--- config.mk ---
export PLATFORM = ihp-sg13g2
export DESIGN_NAME = decode_stage
export DESIGN_NICKNAME = d
export VERILOG_FILES = /design/src/rtl/decode_stage.sv
export SDC_FILE = /design/constraint.sdc
export NUM_CORES = 2
export LEC_CHECK = 0
export ABC_AREA = 1
export BUFFER_PORTS_ARGS = -buffer_cell sg13g2_buf_2
export CAP_MARGIN = 20
export CORE_MARGIN = 20
export CORE_UTILIZATION = 48
export DETAILED_ROUTE_END_ITERATION = 7
export HOLD_SLACK_MARGIN = 0.06
export PLACE_DENSITY_LB_ADDON = 0.12
export SYNTH_ARGS = -nofsm -noshare
export SYNTH_HDL_FRONTEND = slang
export SYNTH_SLANG_ARGS = --single-unit
--- constraint.sdc ---
create_clock -name clk -period 2.99 [get_ports clk]
set_input_delay 0.299 -clock clk [delete_from_list [all_inputs] [get_ports clk]]
set_output_delay 0.299 -clock clk [all_outputs]
set_load 0.02 [all_outputs]
--- src/rtl/decode_stage.sv ---
// decode_stage
//
// Instruction-decode pipeline stage. It sits between the IF/ID register and
// the execute stage and contains:
//   - a REG_COUNT x DATA_W register file with a write-first bypass from the
//     write-back port,
//   - an immediate extension unit (sign, zero, sign<<2, upper placement),
//   - load-use hazard detection against the instruction held in ID/EX,
//   - the ID/EX pipeline register with valid/ready stall and flush.
//
// Ports:
//   clk, reset                        clock (rising edge), async active-low reset
//   valid_in, rs, rt, rd, imm         decode instruction and its fields
//   ext_mode                          00 sext, 01 zext, 10 sext<<2, 11 imm in upper bits
//   reg_dst, reg_write,
//   mem_read, mem_write               control bits for the decode instruction
//   wb_en, wb_addr, wb_data           write-back port into the register file
//   flush                             kill the decode instruction and ID/EX contents
//   ex_ready                          execute accepts ID/EX contents this cycle
//   id_ready                          decode instruction is consumed this cycle
//   ex_*                              registered operand/control bundle to execute
//   hazard                            load-use stall indicator (combinational)
module decode_stage #(
  parameter int DATA_W    = 32,
  parameter int REG_COUNT = 32,
  parameter int IMM_W     = 16,
  parameter bit ZERO_REG  = 1'b1,
  localparam int ADDR_W   = $clog2(REG_COUNT)
) (
  input  logic              clk,
  input  logic              reset,
  input  logic              valid_in,
  input  logic [ADDR_W-1:0] rs,
  input  logic [ADDR_W-1:0] rt,
  input  logic [ADDR_W-1:0] rd,
  input  logic [IMM_W-1:0]  imm,
  input  logic [1:0]        ext_mode,
  input  logic              reg_dst,
  input  logic              reg_write,
  input  logic              mem_read,
  input  logic              mem_write,
  input  logic              wb_en,
  input  logic [ADDR_W-1:0] wb_addr,
  input  logic [DATA_W-1:0] wb_data,
  input  logic              flush,
  input  logic              ex_ready,
  output logic              id_ready,
  output logic              ex_valid,
  output logic [DATA_W-1:0] ex_rd_data1,
  output logic [DATA_W-1:0] ex_rd_data2,
  output logic [DATA_W-1:0] ex_imm,
  output logic [ADDR_W-1:0] ex_dest,
  output logic [ADDR_W-1:0] ex_rs,
  output logic [ADDR_W-1:0] ex_rt,
  output logic              ex_reg_write,
  output logic              ex_mem_read,
  output logic              ex_mem_write,
  output logic              hazard
);

  typedef enum logic [1:0] {
    EXT_SIGN  = 2'b00,
    EXT_ZERO  = 2'b01,
    EXT_SHIFT = 2'b10,
    EXT_UPPER = 2'b11
  } ext_mode_e;

  logic [DATA_W-1:0] regs [REG_COUNT];
  logic [DATA_W-1:0] rd_data1;
  logic [DATA_W-1:0] rd_data2;
  logic [DATA_W-1:0] imm_ext;
  logic [DATA_W-1:0] imm_sext;
  logic [ADDR_W-1:0] dest;
  logic              wr_en;
  logic              advance;

  // ---------------------------------------------------------------------------
  // Register file
  // ---------------------------------------------------------------------------
  assign wr_en = wb_en && !(ZERO_REG && (wb_addr == '0));

  // NOTE: the storage array is reset along with the pipeline registers because
  // no architectural state may survive a reset; a memory that needs no reset
  // would leave this out so it can map onto RAM.
  always_ff @(posedge clk or negedge reset) begin
    if (!reset) begin
      for (int i = 0; i < REG_COUNT; i++) begin
        regs[i] <= '0;
      end
    end else if (wr_en) begin
      // NOTE: state is updated with non-blocking assignments so every flop
      // samples pre-edge values regardless of process ordering.
      regs[wb_addr] <= wb_data;
    end
  end

  // Write-first bypass: a write landing this edge is already visible to the
  // reads of this cycle. Address 0 never bypasses.
  always_comb begin
    // NOTE: every combinational output gets a default first so no path
    // through the block leaves it unassigned (which would infer a latch).
    rd_data1 = regs[rs];
    if (ZERO_REG && (rs == '0)) begin
      rd_data1 = '0;
    end else if (wb_en && (wb_addr == rs) && (rs != '0)) begin
      rd_data1 = wb_data;
    end
  end

  always_comb begin
    rd_data2 = regs[rt];
    if (ZERO_REG && (rt == '0)) begin
      rd_data2 = '0;
    end else if (wb_en && (wb_addr == rt) && (rt != '0)) begin
      rd_data2 = wb_data;
    end
  end

  // ---------------------------------------------------------------------------
  // Immediate extension
  // ---------------------------------------------------------------------------
  assign imm_sext = {{(DATA_W-IMM_W){imm[IMM_W-1]}}, imm};

  always_comb begin
    imm_ext = imm_sext;
    case (ext_mode_e'(ext_mode))
      EXT_SIGN:  imm_ext = imm_sext;
      EXT_ZERO:  imm_ext = {{(DATA_W-IMM_W){1'b0}}, imm};
      EXT_SHIFT: imm_ext = imm_sext << 2;   // top two bits fall off
      EXT_UPPER: imm_ext = {imm, {(DATA_W-IMM_W){1'b0}}};
      default:   imm_ext = imm_sext;
    endcase
  end

  assign dest = reg_dst ? rd : rt;

  // ---------------------------------------------------------------------------
  // Hazard detection and handshake
  // ---------------------------------------------------------------------------
  // A load in ID/EX whose destination feeds this instruction must not be
  // bypassed from execute: its data only exists after memory.
  assign hazard = valid_in && ex_valid && ex_mem_read && (ex_dest != '0) &&
                  ((ex_dest == rs) || (ex_dest == rt));

  assign advance = ex_ready || !ex_valid;

  // A flushed instruction counts as consumed: it is discarded, not stalled.
  assign id_ready = reset && (flush || (advance && !hazard));

  // ---------------------------------------------------------------------------
  // ID/EX pipeline register
  // ---------------------------------------------------------------------------
  always_ff @(posedge clk or negedge reset) begin
    if (!reset) begin
      ex_valid     <= 1'b0;
      ex_rd_data1  <= '0;
      ex_rd_data2  <= '0;
      ex_imm       <= '0;
      ex_dest      <= '0;
      ex_rs        <= '0;
      ex_rt        <= '0;
      ex_reg_write <= 1'b0;
      ex_mem_read  <= 1'b0;
      ex_mem_write <= 1'b0;
    end else if (flush) begin
      ex_valid <= 1'b0;
    end else if (advance && hazard) begin
      ex_valid <= 1'b0;
    end else if (advance) begin
      // The bundle loads even for an invalid slot; execute qualifies it with
      // ex_valid, which keeps the data path free of enable gating.
      ex_valid     <= valid_in;
      ex_rd_data1  <= rd_data1;
      ex_rd_data2  <= rd_data2;
      ex_imm       <= imm_ext;
      ex_dest      <= dest;
      ex_rs        <= rs;
      ex_rt        <= rt;
      ex_reg_write <= reg_write;
      ex_mem_read  <= mem_read;
      ex_mem_write <= mem_write;
    end
  end

endmodule

--- ihp-sg13g2_excerpts/config.mk ---
# From ihp-sg13g2/config.mk (excerpt)
# A value set with ?= is a default, which the design's own settings replace.
export DONT_USE_CELLS += \
sg13g2_lgcp_1 \
sg13g2_sighold \
sg13g2_slgcp_1 \
sg13g2_dfrbp_2
export IO_PLACER_V ?= Metal2
export IO_PLACER_H ?= Metal3
export MIN_ROUTING_LAYER    ?= Metal2
export MAX_ROUTING_LAYER    ?= Metal5
--- ihp-sg13g2_excerpts/tech.lef ---
# From ihp-sg13g2/lef/sg13g2_tech.lef (excerpt)
LAYER Metal2
  TYPE ROUTING ;
  DIRECTION VERTICAL ;
  PITCH 0.48 ;
  WIDTH 0.20 ;
END Metal2
LAYER Metal3
  TYPE ROUTING ;
  DIRECTION HORIZONTAL ;
  PITCH 0.42 ;
  WIDTH 0.20 ;
END Metal3
LAYER Metal4
  TYPE ROUTING ;
  DIRECTION VERTICAL ;
  PITCH 0.48 ;
  WIDTH 0.20 ;
END Metal4
LAYER Metal5
  TYPE ROUTING ;
  DIRECTION HORIZONTAL ;
  PITCH 0.42 ;
  WIDTH 0.20 ;
END Metal5
# From ihp-sg13g2/lef/sg13g2_stdcell.lef (excerpt)
SITE CoreSite
  CLASS CORE ;
  SIZE 0.48 BY 3.78 ;
END CoreSite
--- ihp-sg13g2_excerpts/setRC.tcl ---
# From ihp-sg13g2/setRC.tcl (excerpt)
# Resistance in kohm and capacitance in pF, per um of wire. Final timing uses extracted values instead.
set_layer_rc -layer Metal2 -resistance 2.53519E-03 -capacitance 1.69121E-04
set_layer_rc -layer Metal3 -resistance 1.54329E-03 -capacitance 1.82832E-04
set_layer_rc -layer Metal4 -resistance 6.31424E-04 -capacitance 1.66454E-04
set_layer_rc -layer Metal5 -resistance 6.84051E-04 -capacitance 8.57431E-05
set_wire_rc -signal -resistance 2.07259E-03 -capacitance 1.73072E-04
set_wire_rc -clock -resistance 2.48603E-03 -capacitance 1.44812E-04
--- ihp-sg13g2_excerpts/cells.lib ---
/* An excerpt, not the whole library; the values are those that the flow read. It holds, for a
   selection of cell families, the type with the most instances after synthesis. It also covers part
   of the worst setup path after layout. Some of that path's arcs have their delay table, in full.
   The other tables are samples, cut to their first index points. Other cells, attributes and tables
   are omitted. */
/* ihp-sg13g2/lib/sg13g2_stdcell_typ_1p20V_25C.lib */
library (sg13g2_stdcell_typ_1p20V_25C) {
  delay_model : table_lookup;
  capacitive_load_unit (1,pf);
  leakage_power_unit : "1pW";
  time_unit : "1ns";
  voltage_unit : "1V";
  nom_temperature : 25;
  nom_voltage : 1.2;
  operating_conditions (sg13g2_stdcell_typ_1p20V_25C) {
    process : 1;
    temperature : 25;
    voltage : 1.2;
  }
  power_lut_template (POWER_7x7ds1) {
    variable_1 : input_transition_time;
    variable_2 : total_output_net_capacitance;
  }
  lu_table_template (TIMING_DELAY_7x7ds1) {
    variable_1 : input_net_transition;
    variable_2 : total_output_net_capacitance;
  }
  power_lut_template (passive_POWER_7x1ds1) {
    variable_1 : input_transition_time;
  }
  cell (sg13g2_a21oi_1) {
    area : 9.072;
    cell_leakage_power : 114.477;
    pin (Y) {
      direction : "output";
      function : "!((A1*A2)+B1)";
    }
    pin (A1) {
      direction : "input";
      capacitance : 0.00301392;
    }
    pin (A2) {
      direction : "input";
      capacitance : 0.00304949;
    }
    pin (B1) {
      direction : "input";
      capacitance : 0.00287829;
    }
  }
  cell (sg13g2_buf_2) {
    area : 9.072;
    pin (X) {
      direction : "output";
      function : "A";
      timing () {
        related_pin : "A";
        timing_sense : positive_unate;
        timing_type : combinational;
        cell_fall (TIMING_DELAY_7x7ds1) {
          index_1 ("0.0186, 0.0966, 0.174, 0.3294, 0.6408, 1.263, 2.5074");
          index_2 ("0.001, 0.0468, 0.078, 0.1296, 0.216, 0.36, 0.6");
          values ( \
            "0.0610477, 0.122568, 0.157706, 0.215185, 0.311077, 0.470558, 0.736255", \
            "0.0973287, 0.160149, 0.195372, 0.252816, 0.348678, 0.508213, 0.773823", \
            "0.121182, 0.185907, 0.221283, 0.278717, 0.374545, 0.533945, 0.799671", \
            "0.154834, 0.224317, 0.259635, 0.317004, 0.4127, 0.572011, 0.837483", \
            "0.200369, 0.278554, 0.314848, 0.371552, 0.466412, 0.625818, 0.890958", \
            "0.25536, 0.348347, 0.386094, 0.442896, 0.537948, 0.696205, 0.961124", \
            "0.323575, 0.436744, 0.478766, 0.539276, 0.635419, 0.794093, 1.05872" \
          );
        }
      }
    }
    pin (A) {
      direction : "input";
      capacitance : 0.00261926;
    }
  }
  cell (sg13g2_dfrbpq_1) {
    area : 48.9888;
    cell_leakage_power : 510.516;
    pin (Q) {
      direction : "output";
      function : "IQ";
    }
    pin (CLK) {
      direction : "input";
      capacitance : 0.00276968;
      internal_power () {
        rise_power (passive_POWER_7x1ds1) {
          index_1 ("0.0186, 0.0966");
          values ( \
            "0.0110468, 0.0106605" \
          );
        }
      }
    }
    pin (D) {
      direction : "input";
      capacitance : 0.00141962;
    }
    pin (RESET_B) {
      direction : "input";
      capacitance : 0.00508666;
    }
    ff (IQ,IQN) {
      clear : "RESET_B'";
      clocked_on : "CLK";
      next_state : "D";
    }
  }
  cell (sg13g2_inv_1) {
    area : 5.4432;
    cell_leakage_power : 63.0032;
    pin (Y) {
      direction : "output";
      function : "!(A)";
    }
    pin (A) {
      direction : "input";
      capacitance : 0.00286745;
    }
  }
  cell (sg13g2_nand2_1) {
    area : 7.2576;
    cell_leakage_power : 81.2456;
    pin (Y) {
      direction : "output";
      function : "!(A*B)";
      timing () {
        related_pin : "A";
        timing_sense : negative_unate;
        timing_type : combinational;
        cell_rise (TIMING_DELAY_7x7ds1) {
          index_1 ("0.0186, 0.0966, 0.174, 0.3294, 0.6408, 1.263, 2.5074");
          index_2 ("0.001, 0.0234, 0.039, 0.0648, 0.108, 0.18, 0.3");
          values ( \
            "0.022718, 0.0868603, 0.130096, 0.20142, 0.320847, 0.520133, 0.85146", \
            "0.0437056, 0.129513, 0.174291, 0.246105, 0.365471, 0.565524, 0.89649", \
            "0.0541793, 0.163308, 0.213434, 0.287968, 0.407899, 0.606988, 0.938816", \
            "0.0673349, 0.215685, 0.278617, 0.36541, 0.493274, 0.695091, 1.0268", \
            "0.0822709, 0.29173, 0.37664, 0.49014, 0.644312, 0.865312, 1.20561", \
            "0.0964593, 0.388683, 0.511224, 0.665425, 0.871485, 1.1448, 1.53076", \
            "0.10454, 0.507495, 0.681373, 0.905076, 1.19194, 1.56387, 2.05647" \
          );
        }
      }
      internal_power () {
        related_pin : "B";
        rise_power (POWER_7x7ds1) {
          index_1 ("0.0186, 0.0966");
          index_2 ("0.001, 0.0234");
          values ( \
            "0.00191815, 0.00206323", \
            "0.00176814, 0.00192937" \
          );
        }
      }
    }
    pin (A) {
      direction : "input";
      capacitance : 0.00288593;
    }
    pin (B) {
      direction : "input";
      capacitance : 0.00297812;
    }
  }
  cell (sg13g2_nor2_1) {
    area : 7.2576;
    pin (Y) {
      direction : "output";
      function : "!(A+B)";
      timing () {
        related_pin : "B";
        timing_sense : negative_unate;
        timing_type : combinational;
        cell_fall (TIMING_DELAY_7x7ds1) {
          index_1 ("0.0186, 0.0966, 0.174, 0.3294, 0.6408, 1.263, 2.5074");
          index_2 ("0.001, 0.0234, 0.039, 0.0648, 0.108, 0.18, 0.3");
          values ( \
            "0.0219387, 0.0737406, 0.108211, 0.165142, 0.260506, 0.419373, 0.68405", \
            "0.0431965, 0.119781, 0.157191, 0.215366, 0.310773, 0.469518, 0.734276", \
            "0.0545436, 0.154157, 0.198188, 0.261703, 0.359724, 0.518755, 0.783124", \
            "0.0688692, 0.205559, 0.262306, 0.339533, 0.449556, 0.615191, 0.880689", \
            "0.0873237, 0.280785, 0.358076, 0.459941, 0.597672, 0.790102, 1.0737", \
            "0.10902, 0.384406, 0.495475, 0.63532, 0.822689, 1.06863, 1.40788", \
            "0.131103, 0.515321, 0.67762, 0.882984, 1.14255, 1.48329, 1.92656" \
          );
        }
      }
    }
    pin (A) {
      direction : "input";
      capacitance : 0.00304068;
    }
    pin (B) {
      direction : "input";
      capacitance : 0.00291906;
    }
  }
  cell (sg13g2_o21ai_1) {
    area : 9.072;
    cell_leakage_power : 126.64;
    pin (Y) {
      direction : "output";
      function : "!((A1+A2)*B1)";
    }
    pin (A1) {
      direction : "input";
      capacitance : 0.00337155;
    }
    pin (A2) {
      direction : "input";
      capacitance : 0.0033406;
    }
    pin (B1) {
      direction : "input";
      capacitance : 0.00320963;
    }
  }
}
## Cells and area after synthesis, for the excerpt's cell types

Cells by type:

| cell | count | area (sq um) |
|---|---|---|
| nand2_1 | 3161 | 22941.3 |
| o21ai_1 | 1276 | 11575.9 |
| dfrbpq_1 | 1107 | 54230.6 |
| inv_1 | 665 | 3619.7 |
| a21oi_1 | 471 | 4272.9 |
| nor2_1 | 306 | 2220.8 |
| buf_2 | 274 | 2485.7 |
| other types (24) | 1799 | 20331.0 |
| all cells | 9059 | 121677.9 |

## Worst setup path after layout, arc by arc

Extracted parasitics: loads include the wires, and delays are computed at the effective capacitance, not at the whole load.

- Kind: input to register
- Arrival at the input port: 0.2990 ns

Arcs:

| cell | pins | edge in and out | wire delay to the input (ns) | slew at the input (ns) | fanout | load (pF) | cell delay (ns) | arrival at the output (ns) |
|---|---|---|---|---|---|---|---|---|
| dlygate4sd3_1 | A->X | fall->fall | 0.0000 | 0.0001 | 1 | 0.0035 | 0.3573 | 0.6563 |
| buf_2 | A->X | fall->fall | 0.0000 | 0.0382 | 6 | 0.0754 | 0.1620 | 0.8183 |
| buf_4 | A->X | fall->fall | 0.0032 | 0.1235 | 6 | 0.0587 | 0.1479 | 0.9694 |
| nor2_1 | A->Y | fall->rise | 0.0034 | 0.0615 | 3 | 0.0290 | 0.2220 | 1.1948 |
| buf_1 | A->X | rise->rise | 0.0009 | 0.2500 | 6 | 0.0628 | 0.2946 | 1.4904 |
| buf_1 | A->X | rise->rise | 0.0014 | 0.2600 | 8 | 0.0895 | 0.3688 | 1.8606 |
| nand2_1 | B->Y | rise->fall | 0.0073 | 0.3664 | 1 | 0.0041 | 0.1175 | 1.9854 |
| nand2_1 | A->Y | fall->rise | 0.0000 | 0.0759 | 1 | 0.0044 | 0.0504 | 2.0358 |
| nor2_1 | B->Y | rise->fall | 0.0000 | 0.0505 | 1 | 0.0042 | 0.0396 | 2.0754 |
| nand2_1 | A->Y | fall->rise | 0.0000 | 0.0435 | 1 | 0.0034 | 0.0372 | 2.1126 |
| nand2_1 | B->Y | rise->fall | 0.0000 | 0.0512 | 1 | 0.0166 | 0.1134 | 2.2261 |
| nand2_1 | A->Y | fall->rise | 0.0005 | 0.1084 | 1 | 0.0190 | 0.1168 | 2.3434 |
| nand3_1 | A->Y | rise->fall | 0.0005 | 0.1009 | 1 | 0.0334 | 0.2784 | 2.6224 |
| nand2_1 | A->Y | fall->rise | 0.0017 | 0.3130 | 1 | 0.0025 | 0.0755 | 2.6996 |

- Arrival: 2.6996 ns
- Required time: 3.2895 ns
- Slack: 0.5900 ns

==> results.json <==
{
  "dpl.cell_count": 9864,
  "drtIter0Drc": 5870,
  "taps": 0,
  "cp_slowest_stage_delay_ns": 0.37,
  "hold_class": "input pin to register",
  "synth_cells": 9059,
  "rsz0062_at_grt": "no",
  "synth_compound_area_frac": 0.1377,
  "maxCapViolCount": 0,
  "die_h_um": 543.5,
  "outcome": "finished with violations",
  "drv_fanout": 1,
  "hold_viol": 0,
  "synth_seq_cells": 1107,
  "cp.arrival_ns": 2.70,
  "p_per_area_mw_per_mm2": 340.0,
  "crit_type": "input pin to register",
  "firstDrtPassIters": 5,
  "overflow": 0,
  "io_buffer_count": 196,
  "worstPathMaxFanout": 8,
  "endpoint": "ex_rd_data1[18]",
  "path_common_cell": "nand2_1",
  "syn_area_per_cell_um2": 13.43,
  "dp_hpwl_mm": 306.6,
  "track_usage": 0.1651,
  "worst-path-stages": 14,
  "multi_input_area_mm2": 0.05300,
  "yosys.area.top_type_share": 0.4457,
  "slowest_stage": "buf_1",
  "grt_pass1_wl_mm": 547.9,
  "synth-simple-area-share": 0.2947,
  "place.gp.congestion": 0.5432,
  "layout_commonest_cell": "nand2_1",
  "critPathRequiredTime_ns": 3.29,
  "violations": "fanout limit",
  "cts_buffers": 188,
  "synthXorXnorAreaFrac": 0.001789,
  "num_rows": 132,
  "core_mm2": 0.2510,
  "via_count": 69190,
  "max_freq_mhz": 416.7,
  "instances_no_fill": 10120,
  "fp.dieW_um": 543.5,
  "routed.top_layer": "Metal5",
  "final_core_utilization": 0.5334,
  "cts-root-buf": "buf_16",
  "routedWlPerCell_um": 38.60,
  "drc": 0,
  "synth_comb_area_leader": "simple AND/OR/NAND/NOR gates",
  "drive_gt1_frac": 0.06661,
  "path_cells": "dlygate4sd3_1, buf_2, buf_4, nor2_1, buf_1, buf_1, nand2_1, nand2_1, nor2_1, nand2_1, nand2_1, nand2_1, nand3_1, nand2_1",
  "synth_ff_type": "dfrbpq_1",
  "synthTopCellsByArea": "dfrbpq_1, nand2_1, o21ai_1",
  "ant_nets": 0,
  "clk_latency_ns": 0.44,
  "worstReg2RegStart": "ex_dest[2]",
  "final.min_clock_period_ns": 2.400,
  "synth_largest_area_cell": "dfrbpq_1",
  "ff2ff_setup_slack_ns": 0.93,
  "register_area_mm2": 0.05423,
  "cp-end-kind": "register",
  "grt_max_degree": 17,
  "wl_mm": 390.6,
  "peakVddDrop_v": 0.02498,
  "fin_tns_setup_ns": 0,
  "clkTransAtPathRegs_ns": 0.02,
  "startpoint": "rs[3]",
  "skew_ns": 0.01652,
  "die_area_mm2": 0.2954,
  "vias_per_cell": 6.837,
  "tightest_slew_ns": 0.6868,
  "final_cell_mix": "nand2_1, o21ai_1, buf_1",
  "clk_path_buf_depth": 4,
  "numClockSinks": 1107,
  "cts_tree": "done",
  "cp_num_buf_inv": 5,
  "metal3WireLength_mm": 185.2,
  "grt_pass1_vias": 64830,
  "wl_metal2_mm": 169.5,
  "route.metal4.wl_mm": 34.75,
  "n_fill_cell": 14630,
  "finalMaxSlewViolations": 0,
  "slew_headroom": 0.7261,
  "crit_family": "buffers and inverters",
  "cts.htree.levels": 5,
  "synth_mux_area_frac": 0.001342,
  "finalSetupViolCount": 0,
  "ff2ff_path_depth": 10,
  "leakagePower_nw": 8002,
  "diodes": 0,
  "yosysSeqAreaShare": 0.4457,
  "cp-start-kind": "input pin",
  "antenna_found_initial": 4,
  "period_share": 0.8027,
  "r2r_end": "ex_rd_data1[18]",
  "ioPinCount": 197,
  "synthToLayoutAreaGrowth_pct": 10.03,
  "start_util": 0.4848,
  "yosysWarnings": 1,
  "hold_ws_ns": 0.1824,
  "synth_area_mm2": 0.1217,
  "ys_types": 31,
  "nets": 10190,
  "synth_fp_nets": 9139
}
-- cell type report --
cell class | instances | share of cell area
Multi-Input combinational cell | 6477 | 0.3959
Timing Repair Buffer | 1654 | 0.1032
Inverter | 681 | 0.02817
Sequential cell | 1107 | 0.4050
Clock buffer | 200 | 0.06776
-- state kept, by name (all words and copies together) (netlist names) --
register      cells
regs            992
ex_imm           32
ex_rd_data1      32
ex_rd_data2      32
ex_dest           5
ex_rs             5
ex_rt             5
ex_mem_read       1
ex_mem_write      1
ex_reg_write      1
ex_valid          1
-- metal layers --
metal | GRT usage | up-vias
Metal1 | - | 32040
Metal2 | 0.3676 | 33410
Metal3 | 0.2846 | 3610
Metal4 | 0.01582 | 132
Metal5 | 0.0003868 | -
-- stage by stage --
| step | total power [mW] | worst slack [ns] | instance area, µm² |
|---|---|---|---|
| floorplan | 28.44 | 1.637 | 121700 |
| global placement | 30.51 | 0.3961 | 123900 |
| detailed placement | 30.63 | 0.3504 | 123900 |
| CTS | 45.24 | 0.7093 | 133900 |
| global route | 46.79 | 0.5766 | 133900 |
| finish | 45.53 | 0.5900 | 133900 |
-- Yosys cell counts, types with 2 or more instances --
master,count
nand2_1,3161
o21ai_1,1276
dfrbpq_1,1107
nand3_1,817
inv_1,665
a21oi_1,471
nor2_1,306
buf_2,274
buf_4,239
nand2b_1,191
buf_8,155
buf_1,122
a22oi_1,79
nor3_1,67
nor2b_1,40
nor3_2,17
inv_2,10
nand3b_1,10
xnor2_1,10
mux2_1,9
nor2_2,7
xor2_1,5
buf_16,4
inv_4,4
a21o_1,3
nand2_2,3
inv_8,2
nor4_2,2
-- what timing repair did --
| action | 4_1_cts | 5_1_grt |
|---|---|---|
| setup buffers | 0 | 0 |
| hold buffers | 55 | 0 |
| hold endpoints to repair | 59 | 0 |
| resized for setup | 0 | 0 |
-- report_power, final --
| group | total, mW | internal [mW] | switching, mW |
|---|---|---|---|
| Sequential | 24.8 | 23.5 | 1.25 |
| Combinational | 5.98 | 2.12 | 3.85 |
| Clock | 14.8 | 9.73 | 5.03 |
| Total | 45.5 | 35.4 | 10.1 |
-- cells by family after synthesis --
logic type             count (synthesis)
AND/OR/NAND/NOR                     4623
XOR/XNOR                              15
buffers and inverters               1475
multiplexers                           9
flip-flops                          1107
AO/OA/AOI/OAI                       1830
-- how the worst min path moves through the flow --
stage,start,endpoint,slack (ns),cells past startpoint
2_1_floorplan,regs[768],regs[768],0.27,2
3_3_place_gp,regs[777],regs[777],0.28,2
3_5_place_dp,regs[675],regs[675],0.28,2
4_1_cts,reset,regs[620],0.06,1
5_1_grt,reset,regs[716],0.08,1
6_report,wb_data[29],ex_rd_data1[29],0.18,5
-- tightest hold or removal path, cell delays in order --
cell and delay (ns):
buf_2 0.08, nand2_1 0.05, nand2_1 0.05, nand2_1 0.04
nand2_1 0.04
Note: power is estimated with default switching activity, not from simulation.
